[src/rtl/uart_cmd_parser_if.sv]
// ============================================================================
// uart_cmd_parser_if : RX byte stream in, TX reply handshake and LED state out
// Rev 1.0
// ============================================================================
`default_nettype none

interface uart_cmd_parser_if;
    logic       rx_valid;
    logic [7:0] rx_byte;
    logic       rx_perr;
    logic       tx_busy;
    logic       tx_start;
    logic [7:0] tx_byte;
    logic [3:0] led_cmd;
    logic       frame_err;
    logic [7:0] drop_cnt;

    modport master (
        output rx_valid, rx_byte, rx_perr, tx_busy,
        input  tx_start, tx_byte, led_cmd, frame_err, drop_cnt
    );

    modport slave (
        input  rx_valid, rx_byte, rx_perr, tx_busy,
        output tx_start, tx_byte, led_cmd, frame_err, drop_cnt
    );
endinterface

`default_nettype wire

[src/rtl/uart_cmd_parser.sv]
// ============================================================================
// uart_cmd_parser : parses 'L'<hex>CR / 'R'CR frames, drives LED register,
//                   and issues a one-byte ASCII reply per frame.  Rev 1.0
// ============================================================================
`default_nettype none

module uart_cmd_parser #(
    parameter int unsigned TIMEOUT_CYCLES = 16_000_000,
    parameter int unsigned CNT_W          = 24
) (
    input  wire logic        clk,
    input  wire logic        rst,
    uart_cmd_parser_if.slave bus
);

    typedef enum logic [2:0] {
        S_IDLE      = 3'd0,
        S_GOT_L     = 3'd1,
        S_GOT_DIG   = 3'd2,
        S_GOT_R     = 3'd3,
        S_RESP      = 3'd4,
        S_RESP_WAIT = 3'd5
    } state_t;

    localparam logic [7:0]       C_CHR_L = 8'h4C;
    localparam logic [7:0]       C_CHR_R = 8'h52;
    localparam logic [7:0]       C_CHR_K = 8'h4B;
    localparam logic [7:0]       C_CHR_E = 8'h45;
    localparam logic [7:0]       C_CR    = 8'h0D;
    localparam logic [7:0]       C_LF    = 8'h0A;
    localparam logic [CNT_W-1:0] C_TMAX  = CNT_W'(TIMEOUT_CYCLES - 1);

    state_t             r_state;
    state_t             w_next_state;
    logic [3:0]         r_nibble;
    logic [3:0]         r_led;
    logic [7:0]         r_tx_byte;
    logic               r_frame_err;
    logic [7:0]         r_drop_cnt;
    logic [CNT_W-1:0]   r_timer;
    logic               r_wait_first;

    logic               w_is_digit;
    logic               w_is_alpha;
    logic               w_is_hex;
    logic [3:0]         w_hex_val;
    logic [7:0]         w_led_ascii;
    logic               w_timeout;
    logic               w_in_got;
    logic               w_next_in_got;
    logic               w_err;
    logic               w_ok;
    logic [7:0]         w_ok_byte;
    logic               w_reply_load;
    logic [7:0]         w_reply_byte;
    logic               w_nib_load;
    logic               w_led_load;
    logic               w_tx_start;
    logic               w_drop;

    // Letters 'A'-'F' and 'a'-'f' share the low nibble 1..6, so +9 gives 10..15.
    assign w_is_digit  = (bus.rx_byte >= 8'h30) && (bus.rx_byte <= 8'h39);
    assign w_is_alpha  = ((bus.rx_byte >= 8'h41) && (bus.rx_byte <= 8'h46)) ||
                         ((bus.rx_byte >= 8'h61) && (bus.rx_byte <= 8'h66));
    assign w_is_hex    = w_is_digit || w_is_alpha;
    assign w_hex_val   = w_is_digit ? bus.rx_byte[3:0] : (bus.rx_byte[3:0] + 4'd9);
    assign w_led_ascii = (r_led < 4'd10) ? {4'h3, r_led} : (8'h37 + {4'h0, r_led});
    assign w_timeout   = (r_timer == C_TMAX);
    assign w_in_got    = (r_state == S_GOT_L) || (r_state == S_GOT_DIG) || (r_state == S_GOT_R);
    assign w_next_in_got = (w_next_state == S_GOT_L) || (w_next_state == S_GOT_DIG) ||
                           (w_next_state == S_GOT_R);

    always_comb begin
        w_next_state = r_state;
        w_err        = 1'b0;
        w_ok         = 1'b0;
        w_ok_byte    = C_CHR_K;
        w_nib_load   = 1'b0;
        w_led_load   = 1'b0;
        w_tx_start   = 1'b0;
        w_drop       = 1'b0;
        w_reply_load = 1'b0;
        w_reply_byte = r_tx_byte;

        unique case (r_state)
            S_IDLE: begin
                if (bus.rx_valid) begin
                    if (bus.rx_perr)                 w_err = 1'b1;
                    else if (bus.rx_byte == C_CHR_L) w_next_state = S_GOT_L;
                    else if (bus.rx_byte == C_CHR_R) w_next_state = S_GOT_R;
                    else if ((bus.rx_byte != C_CR) && (bus.rx_byte != C_LF)) w_err = 1'b1;
                end
            end
            S_GOT_L: begin
                if (bus.rx_valid) begin
                    if (!bus.rx_perr && w_is_hex) begin
                        w_nib_load   = 1'b1;
                        w_next_state = S_GOT_DIG;
                    end else begin
                        w_err = 1'b1;
                    end
                end else if (w_timeout) begin
                    w_err = 1'b1;
                end
            end
            S_GOT_DIG: begin
                if (bus.rx_valid) begin
                    if (!bus.rx_perr && (bus.rx_byte == C_CR)) begin
                        w_led_load = 1'b1;
                        w_ok       = 1'b1;
                    end else begin
                        w_err = 1'b1;
                    end
                end else if (w_timeout) begin
                    w_err = 1'b1;
                end
            end
            S_GOT_R: begin
                if (bus.rx_valid) begin
                    if (!bus.rx_perr && (bus.rx_byte == C_CR)) begin
                        w_ok      = 1'b1;
                        w_ok_byte = w_led_ascii;
                    end else begin
                        w_err = 1'b1;
                    end
                end else if (w_timeout) begin
                    w_err = 1'b1;
                end
            end
            S_RESP: begin
                w_drop = bus.rx_valid;
                if (!bus.tx_busy) begin
                    w_tx_start   = 1'b1;
                    w_next_state = S_RESP_WAIT;
                end
            end
            S_RESP_WAIT: begin
                w_drop = bus.rx_valid;
                // TX raises busy only a cycle after tx_start, so its first cycle here is blind.
                if (!r_wait_first && !bus.tx_busy) w_next_state = S_IDLE;
            end
            default: w_next_state = S_IDLE;
        endcase

        if (w_err) begin
            w_reply_load = 1'b1;
            w_reply_byte = C_CHR_E;
            w_next_state = S_RESP;
        end else if (w_ok) begin
            w_reply_load = 1'b1;
            w_reply_byte = w_ok_byte;
            w_next_state = S_RESP;
        end
    end

    always_ff @(posedge clk) begin
        if (!rst) begin
            r_state      <= S_IDLE;
            r_nibble     <= 4'h0;
            r_led        <= 4'h0;
            r_tx_byte    <= 8'h00;
            r_frame_err  <= 1'b0;
            r_drop_cnt   <= 8'h00;
            r_timer      <= '0;
            r_wait_first <= 1'b0;
        end else begin
            r_state      <= w_next_state;
            r_frame_err  <= w_err;
            r_wait_first <= (r_state == S_RESP) && (w_next_state == S_RESP_WAIT);
            if (w_reply_load) r_tx_byte <= w_reply_byte;
            if (w_nib_load)   r_nibble  <= w_hex_val;
            if (w_led_load)   r_led     <= r_nibble;
            if (w_drop && (r_drop_cnt != 8'hFF)) r_drop_cnt <= r_drop_cnt + 8'd1;
            if (w_in_got && w_next_in_got && !bus.rx_valid) r_timer <= r_timer + 1'b1;
            else                                            r_timer <= '0;
        end
    end

    assign bus.tx_start  = w_tx_start;
    assign bus.tx_byte   = r_tx_byte;
    assign bus.led_cmd   = r_led;
    assign bus.frame_err = r_frame_err;
    assign bus.drop_cnt  = r_drop_cnt;

endmodule

`default_nettype wire

[src/flat_wrapper.sv]
// flat-port wrapper written by rule: the top's interface ports become plain ports
module uart_cmd_parser_flat 
#(
    parameter int unsigned TIMEOUT_CYCLES = 16_000_000,
    parameter int unsigned CNT_W          = 24
)
  (clk, rst, bus_rx_valid, bus_rx_byte, bus_rx_perr, bus_tx_busy, bus_tx_start, bus_tx_byte, bus_led_cmd, bus_frame_err, bus_drop_cnt);
  uart_cmd_parser_if bus_i ();
  input  wire logic clk;
  input  wire logic rst;
  input wire logic [$bits(bus_i.rx_valid)-1:0] bus_rx_valid;
  input wire logic [$bits(bus_i.rx_byte)-1:0] bus_rx_byte;
  input wire logic [$bits(bus_i.rx_perr)-1:0] bus_rx_perr;
  input wire logic [$bits(bus_i.tx_busy)-1:0] bus_tx_busy;
  output wire logic [$bits(bus_i.tx_start)-1:0] bus_tx_start;
  output wire logic [$bits(bus_i.tx_byte)-1:0] bus_tx_byte;
  output wire logic [$bits(bus_i.led_cmd)-1:0] bus_led_cmd;
  output wire logic [$bits(bus_i.frame_err)-1:0] bus_frame_err;
  output wire logic [$bits(bus_i.drop_cnt)-1:0] bus_drop_cnt;
  assign bus_i.rx_valid = bus_rx_valid;
  assign bus_i.rx_byte = bus_rx_byte;
  assign bus_i.rx_perr = bus_rx_perr;
  assign bus_i.tx_busy = bus_tx_busy;
  assign bus_tx_start = bus_i.tx_start;
  assign bus_tx_byte = bus_i.tx_byte;
  assign bus_led_cmd = bus_i.led_cmd;
  assign bus_frame_err = bus_i.frame_err;
  assign bus_drop_cnt = bus_i.drop_cnt;
  uart_cmd_parser #(.TIMEOUT_CYCLES(TIMEOUT_CYCLES), .CNT_W(CNT_W)) u_core (.clk(clk), .rst(rst), .bus(bus_i));
endmodule
[config.mk]
export PLATFORM = ihp-sg13g2
export DESIGN_NAME = uart_cmd_parser_flat
export DESIGN_NICKNAME = d
export VERILOG_FILES = /design/src/rtl/uart_cmd_parser_if.sv /design/src/rtl/uart_cmd_parser.sv /design/src/flat_wrapper.sv
export SDC_FILE = /design/constraint.sdc
export NUM_CORES = 1
export LEC_CHECK = 0
export BUFFER_PORTS_ARGS = -buffer_cell sg13g2_buf_4
export CAP_MARGIN = 20
export CORE_ASPECT_RATIO = 0.5
export CORE_MARGIN = 20
export CORE_UTILIZATION = 53
export DETAILED_ROUTE_END_ITERATION = 16
export HOLD_SLACK_MARGIN = 0.1
export PLACE_DENSITY = 0.78
export SETUP_SLACK_MARGIN = 0.05
export SLEW_MARGIN = 20
export SYNTH_ARGS = -nofsm -noshare
export SYNTH_HDL_FRONTEND = slang
export SYNTH_SLANG_ARGS = --single-unit
[constraint.sdc]
create_clock -name clk -period 1.3 [get_ports clk]
set_input_delay 0.065 -clock clk [delete_from_list [all_inputs] [get_ports clk]]
set_output_delay 0.065 -clock clk [all_outputs]
set_load 0.01 [all_outputs]
==> key figures, run 1 <==
Floorplan
  • FP Rows: 17
  • I/O pins: 35
  • Die X: 181 um
  • Die height: 111 um
  • Tapcell Cnt: 0
  • Die area: 20000 um^2
  • Core area: 9040 um^2
  • Initial Util: 58.4%

Routing
  • Post-route ant nets: 0
  • Post-Route WL: 8940 um
  • Routed vias/inst: 5.42
  • Iter 0 DRT Violations: 110
  • TritonRoute pass-1 iters: 4
  • DRC Markers: 0
  • Routed len/inst: 20.2 um
  • Via count: 2402

GRT
  • Number of global-route vias before repair: 2588
  • Overflow after GRT: 0
  • Initial antenna violation count: 0
  • First-pass GRT wire length: 15100 um
  • Largest net degree at the start of global routing: 9
  • Total GRT Usage: 6.40%

Power and ir drop
  • Max VDD drop: 4570 uV
  • PwrDens: 494 nW/um^2
  • Leakage Power: 193 nW

Finish
  • Nets@finish: 453
  • Antenna Cells: 0
  • Commonest non-fill, non-tap cell in the layout: tiehi
  • Area Overhead vs Synth: 24.1%
  • Post-route cell area: 6550 um^2
  • Multi-input gate area: 2510 um^2
  • Highest-count cells in the layout ignoring fill and taps: 51 x tiehi, 42 x dfrbpq_1, 35 x buf_4
  • Share of layout cells above drive strength 1: 21.7%
  • Register area: 2510 um^2
  • Fill cells: 418

Clock network
  • Worst-path clk slew: 0.03 ns
  • Root buf cell: buf_8
  • Sink Count: 51
  • Skew-Pair Late Insertion Delay: 0.17 ns
  • Clock Tree Buf Depth: 2
  • Total CTS buffers: 9
  • CTS tree: done
  • CTS H-tree lvls: 3

Placed design
  • Detailed Place HPWL: 7170 um
  • Routability cong.: 0.506
  • Port Buffer Count: 33
  • Dpl cell area: 6100 um^2

Yosys
  • Area of the mapped netlist: 5280 um^2
  • Simple-Gate Fraction of Synth Area: 29.4%
  • Post-synthesis cell type count: 36
  • Syn Area/Cell: 16.5 um^2
  • Synth warn: 1
  • Cells after Synth: 320
  • Main combinational cell family by area after synthesis: simple AND/OR/NAND/NOR gates
  • Mux contribution to synthesized area: 0.344%
  • Complex-gate fraction of the synthesized area: 7.80%
  • Xor and xnor area share after synthesis: 9.08%
  • Seq/Total Area, Yosys: 47.3%
  • Number of synthesized register bits: 51

Worst setup path
  • Reg2reg end: u_core.r_timer[21]
  • Worst Reg2Reg Path Length in Cells: 7
  • Nature of the critical path endpoint: flop
  • WP data arrival: 1.28 ns
  • Crit path from: u_core.r_timer[7]
  • Crit Path Class: reg -> reg
  • Crit-path max FO: 5
  • Critical path data required time: 1.35 ns
  • R2r startpoint: u_core.r_timer[7]
  • Critical Path Source Type: flop
  • Critical Path Sink: u_core.r_timer[21]
  • Flop2flop setup slack: 0.08 ns

STA
  • Final Skew: 0.00313 ns
  • Relative slew slack: 90.9%
  • RSZ-0062 raised after global routing: yes
  • Setup violations, final: 0
  • WHS: 0.138 ns
  • Least-Margin Pin Slew: 0.229 ns
  • Final Cycle Share: 94.2%
  • Fin. Hold Viols: 0
  • Max-fanout violation count: 0
  • Post-layout min period: 1.22 ns
  • FMAX: 0.816 GHz
  • Pins Over Slew Limit: 0

Min path
  • Hold Crit Class: in -> reg

Run status
  • Status: complete, no violations

Flow run
  • Max-cap check violation count: 0
==> layout make-up <==
class | instances | area share, %
clock buffer | 9 | 3.24
clock inverter | 5 | 0.416
inverter | 14 | 1.19
multi-input combinational | 239 | 38.3
sequential | 51 | 38.4
tie | 52 | 5.76
timing repair buffer | 73 | 12.7
==> sequential cells by signal, indices dropped and copies added (netlist names) <==
| register | count |
|---|---|
| u_core.r_wait_first | 1 |
| u_core.r_nibble | 4 |
| u_core.bus.led_cmd | 4 |
| u_core.r_timer | 24 |
| u_core.bus.frame_err | 1 |
| u_core.r_state | 3 |
| u_core.bus.tx_byte | 6 |
| u_core.bus.drop_cnt | 8 |
==> what timing repair did <==
| item | in CTS | in global routing |
|---|---|---|
| setup buffers | 3 | 9 |
| gates cloned | 0 | 0 |
| hold endpoints to repair | 3 | 0 |
| hold buffers | 1 | 0 |
| pin swaps | 5 | 17 |
| gates resized for setup | 6 | 19 |
| setup endpoints to repair | 17 | 31 |
==> worst max-delay path: stages (launching register included) <==
cell and delay, ns:
dfrbpq_2 0.19, nand3_1 0.18, nor2b_1 0.09, and4_2 0.24
buf_1 0.09, nand4_1 0.11, xor2_1 0.14, nor2_2 0.06
==> kinds of logic after synthesis <==
family | count (synthesis)
and+or+nand+nor | 164
DFF | 51
AOI/OAI and AO/OA | 41
xor gates and xnor gates | 33
buffers and inverters | 28
other | 2
muxes | 1
==> where the power goes <==
group,switching [W],internal [W]
Combinational,0.000102,0.0000743
Sequential,0.00000768,0.00215
Clock,0.000382,0.000521
Total,0.000491,0.00274
==> metrics by stage <==
stage / power [W] / util [%] / setup slack (ns) / TNS (ns) / instances
after floorplan: 0.00228 / - / 0.0606 / 0 / 370
after global placement: 0.00234 / 67.5 / 0.0408 / 0 / 416
after detailed placement: 0.00234 / 67.5 / -0.0327 / -0.0400 / 416
after CTS: 0.00324 / 70.9 / 0.0629 / 0 / 434
after global routing: 0.00333 / 72.5 / 0.00100 / 0 / 443
final: 0.00323 / 72.5 / 0.0752 / 0 / 443
==> how the worst min path moves through the flow <==
| stage | from | end | slack (ns) | depth (start not counted) |
|---|---|---|---|---|
| final | bus_tx_busy | u_core.r_wait_first | 0.14 | 3 |
| after global routing | bus_tx_busy | u_core.r_wait_first | 0.14 | 3 |
| after CTS | bus_tx_busy | u_core.r_wait_first | 0.13 | 3 |
| after detailed placement | rst | u_core.bus.drop_cnt[4] | 0.24 | 2 |
| after global placement | rst | u_core.bus.drop_cnt[4] | 0.24 | 2 |
| after floorplan | bus_tx_busy | bus_tx_start | 0.18 | 1 |
==> synthesized netlist by cell type <==
cell | instances | area share, %
dfrbpq_1 | 51 | 47
nor2_1 | 25 | 3.4
nor2_2 | 23 | 4.7
nand2_1 | 22 | 3.0
xnor2_1 | 19 | 5.2
a21oi_1 | 18 | 3.1
nand3_1 | 18 | 3.1
and2_1 | 14 | 2.4
inv_1 | 14 | 1.4
o21ai_1 | 14 | 2.4
xor2_1 | 14 | 3.9
nor3_1 | 13 | 2.2
nand4_1 | 11 | 2.3
nor2b_1 | 9 | 1.5
buf_1 | 7 | 0.96
a221oi_1 | 4 | 1.1
and3_1 | 4 | 0.96
and4_1 | 4 | 1.1
nand2b_1 | 4 | 0.69
nor4_1 | 4 | 0.83
or2_1 | 4 | 0.69
nand3b_1 | 3 | 0.72
a21oi_2 | 2 | 0.55
a22oi_1 | 2 | 0.41
buf_16 | 2 | 1.7
buf_4 | 2 | 0.55
buf_8 | 2 | 0.89
or2_2 | 2 | 0.41
or4_1 | 2 | 0.55
a21o_1 | 1 | 0.24
and4_2 | 1 | 0.31
buf_2 | 1 | 0.17
mux2_1 | 1 | 0.34
nor4_2 | 1 | 0.41
tiehi | 1 | 0.14
tielo | 1 | 0.14
==> metal layers <==
metal | GRT usage [%] | wire length, um | share of wire, %
Metal2 | 16.0 | 4990 | 56
Metal3 | 10.3 | 3870 | 43
Metal4 | 0 | 81 | 0.91
Metal5 | 0 | 0 | 0
(Power assumes the default switching activity.)
==> run 2: changes to the inputs <==
--- a/config.mk
+++ b/config.mk
@@ -9,10 +9,10 @@
 export CAP_MARGIN = 20
 export CORE_ASPECT_RATIO = 0.5
 export CORE_MARGIN = 20
-export CORE_UTILIZATION = 53
+export CORE_UTILIZATION = 50
 export DETAILED_ROUTE_END_ITERATION = 16
 export HOLD_SLACK_MARGIN = 0.1
-export PLACE_DENSITY = 0.78
+export PLACE_DENSITY = 0.74
 export SETUP_SLACK_MARGIN = 0.05
 export SLEW_MARGIN = 20
 export SYNTH_ARGS = -nofsm -noshare
==> run 2 against run 1 <==
  * Global-route usage is 0.21 points lower
  * Non-clock buffer count rose by 16
  * Cell count grew 3.6%
  * Final area increased by 3.3%
  * Clock skew hardly changed
  * Via count up 5.8%
  * First-iteration DRC count increased by 22%
  * Worst setup slack got worse by 0.049 ns
  * Largest cell class is now multi-input combinational cells
  * Sequential share of layout area down 1.3 points
==> key figures, run 2 (same netlist as run 1, synthesis figures left out) <==
Run status
  • Status: complete, no violations

Placed design
  • Routability cong.: 0.497 (-1.6%)
  • Dpl ws: -0.0129 ns (+0.0198 ns)
  • Dpl cell area: 6120 um^2 (+0.27%)
  • Detailed Place HPWL: 6950 um (-3.1%)
  • Port Buffer Count: 33 (unchanged)

Power and ir drop
  • Internal Power: 0.00275 W (+0.20%)
  • P_sw: 0.000507 W (+3.1%)
  • Reg power frac: 66.2% (-0.4 points)
  • Power Total: 0.00325 W (+0.64%)
  • Sw frac: 15.6% (+0.38 points)
  • Leakage Power: 235 nW (+22%)
  • Power share of the clock group: 28.1% (+0.2 points)
  • PwrDens: 481 nW/um^2 (-2.6%)
  • Combinational Power Share: 5.7% (+0.3 points)
  • Max VDD drop: 8970 uV (+96%)

STA
  • Setup violations, final: 0 (unchanged)
  • Max-fanout violation count: 0 (unchanged)
  • Least-Margin Pin Slew: 0.223 ns (-0.00571 ns)
  • Post-layout min period: 1.27 ns (+0.0486 ns)
  • Relative slew slack: 91.1% (+0.23 points)
  • WHS: 0.120 ns (-0.0179 ns)
  • RSZ-0062 raised after global routing: yes
  • FMAX: 0.785 GHz (-3.8%)
  • Final Skew: 0.00324 ns (+0.000110 ns)
  • Pins Over Slew Limit: 0 (unchanged)
  • Fin. Hold Viols: 0 (unchanged)
  • Final Cycle Share: 98.0% (+3.7 points)
  • Final WS setup: 0.0266 ns (-0.0486 ns)

Worst setup path
  • Crit-path cells: nand3_1, nor3_2, nand4_1, nor2_2, buf_1, or4_1, buf_8, buf_2, nor2_2
  • Largest stage delay, worst path: 0.20 ns (-0.04 ns)
  • WP data arrival: 1.34 ns (+0.06 ns)
  • Nature of the critical path endpoint: flop
  • Slowest cell on crit path: nand4_1
  • Top Family by Delay on Critical Path: simple AND/OR/NAND/NOR gates
  • Crit-path max FO: 5 (unchanged)
  • Critical path data required time: 1.36 ns (about the same)
  • Worst path most repeated cell: nor2_2
  • Critical Path Stages: 9 (+2)
  • Crit Path Class: reg -> reg
  • Worst Reg2Reg Path Length in Cells: 9 (+2)
  • Critical Path Source Type: flop
  • Buffers and inverters on the worst path: 3 (+2)

Finish
  • Antenna Cells: 0 (unchanged)
  • Post-route cell area: 6770 um^2 (+3.3%)
  • Commonest non-fill, non-tap cell in the layout: tiehi
  • Final Core Density: 68.6% (-3.9 points)
  • Share of layout cells above drive strength 1: 21.8% (+0.12 points)
  • Highest-count cells in the layout ignoring fill and taps: 51 x tiehi, 45 x buf_1, 44 x dfrbpq_1
  • Max reg flops: 24 (unchanged)
  • Nets@finish: 469 (+3.5%)
  • Area Overhead vs Synth: 28.2%
  • Largest Register: u_core.r_timer

Routing
  • Routed wl Metal4: 263 um (+220%)
  • Routed vias/inst: 5.54 (+2.1%)
  • Post-Route WL: 9450 um (+5.7%)
  • Routed len/inst: 20.6 um (+2.0%)
  • Via count: 2541 (+5.8%)
  • TritonRoute pass-1 iters: 4 (unchanged)
  • DRC Markers: 0 (unchanged)
  • Metal3 WL post-DR: 3860 um (-0.18%)
  • Metal2 WL: 5330 um (+6.6%)
  • Post-route ant nets: 0 (unchanged)
  • Iter 0 DRT Violations: 134 (+22%)

Floorplan
  • Die height: 113 um (+1.9%)
  • Tapcell Cnt: 0 (unchanged)
  • FP Rows: 18 (+1)
  • I/O pins: 35 (unchanged)
  • Die area: 20900 um^2 (+4.2%)
  • Die X: 185 um (+2.3%)
  • Core area: 9860 um^2 (+9.1%)
  • Initial Util: 53.5% (-4.9 points)

GRT
  • Total GRT Usage: 6.18% (-0.21 points)
  • Largest net degree at the start of global routing: 9 (unchanged)
  • Number of global-route vias before repair: 2481 (-4.1%)
  • First-pass GRT wire length: 14800 um (-2.5%)
  • Overflow after GRT: 0 (unchanged)
  • Initial antenna violation count: 0 (unchanged)

Clock network
  • CTS tree: done
  • Skew-Pair Late Insertion Delay: 0.18 ns (about the same)
  • Clock Tree Buf Depth: 2 (unchanged)
  • Sink Count: 51 (unchanged)
  • CTS H-tree lvls: 3 (unchanged)
  • Worst-path clk slew: 0.03 ns (about the same)
  • Total CTS buffers: 9 (unchanged)
  • Root buf cell: buf_8

Min path
  • Hold Crit Class: in -> reg
  • Hold Crit Depth: 3 (unchanged)

Flow run
  • Max-cap check violation count: 0 (unchanged)
[run 2: path summary, 6_finish.rpt]
path                           start             endpoint  slack [ns]
setup reg to reg  u_core.r_timer[20]   u_core.r_timer[12]        0.03
hold reg to reg   u_core.r_nibble[3]   u_core.r_nibble[3]        0.30
hold / removal           bus_tx_busy  u_core.r_wait_first        0.12
setup / recovery  u_core.r_timer[20]   u_core.r_timer[12]        0.03
[run 2: power groups by stage]
stage	Sequential [W]	Combinational, W	Clock [W]
2_1_floorplan	0.00218	0.000100	0
3_3_place_gp	0.00217	0.000164	0
3_5_place_dp	0.00217	0.000167	0
4_1_cts	0.00215	0.000170	0.000941
5_1_grt	0.00215	0.000207	0.000997
6_report	0.00215	0.000185	0.000915
[run 2: layout make-up]
cell class	instances	area [um^2]
Timing Repair Buffer	89	1040
Inverter	14	76.2
Fill cell	467	3100
Multi-Input combinational cell	239	2520
Clock buffer	9	212
Sequential cell	51	2510
Tie cell	52	377
Clock inverter	5	27.2
[run 2: routing by layer]
metal   GRT usage [%]  share of wire [%]
Metal2           16.2                 56
Metal3           9.40                 41
Metal4              0                2.8
Metal5              0              0.042
[run 2: what timing repair did]
action,in CTS,in global routing
pin swaps,6,26
setup buffers,4,22
hold buffers,1,0
hold endpoints to repair,4,0
resized for setup,3,25
setup endpoints to repair,26,37
[run 2: worst register-to-register path, stage delays in order (launching register included)]
cell	delay, ns
dfrbpq_2	0.19
nand3_1	0.13
nor3_2	0.13
nand4_1	0.20
nor2_2	0.10
buf_1	0.09
or4_1	0.09
buf_8	0.10
buf_2	0.09
nor2_2	0.03
[run 2: through the flow]
stage,setup TNS (ns),std cells
2_1_floorplan,0,370
3_5_place_dp,-0.0129,418
5_1_grt,-1.32,459
3_3_place_gp,0,418
6_report,0,459
4_1_cts,0,437
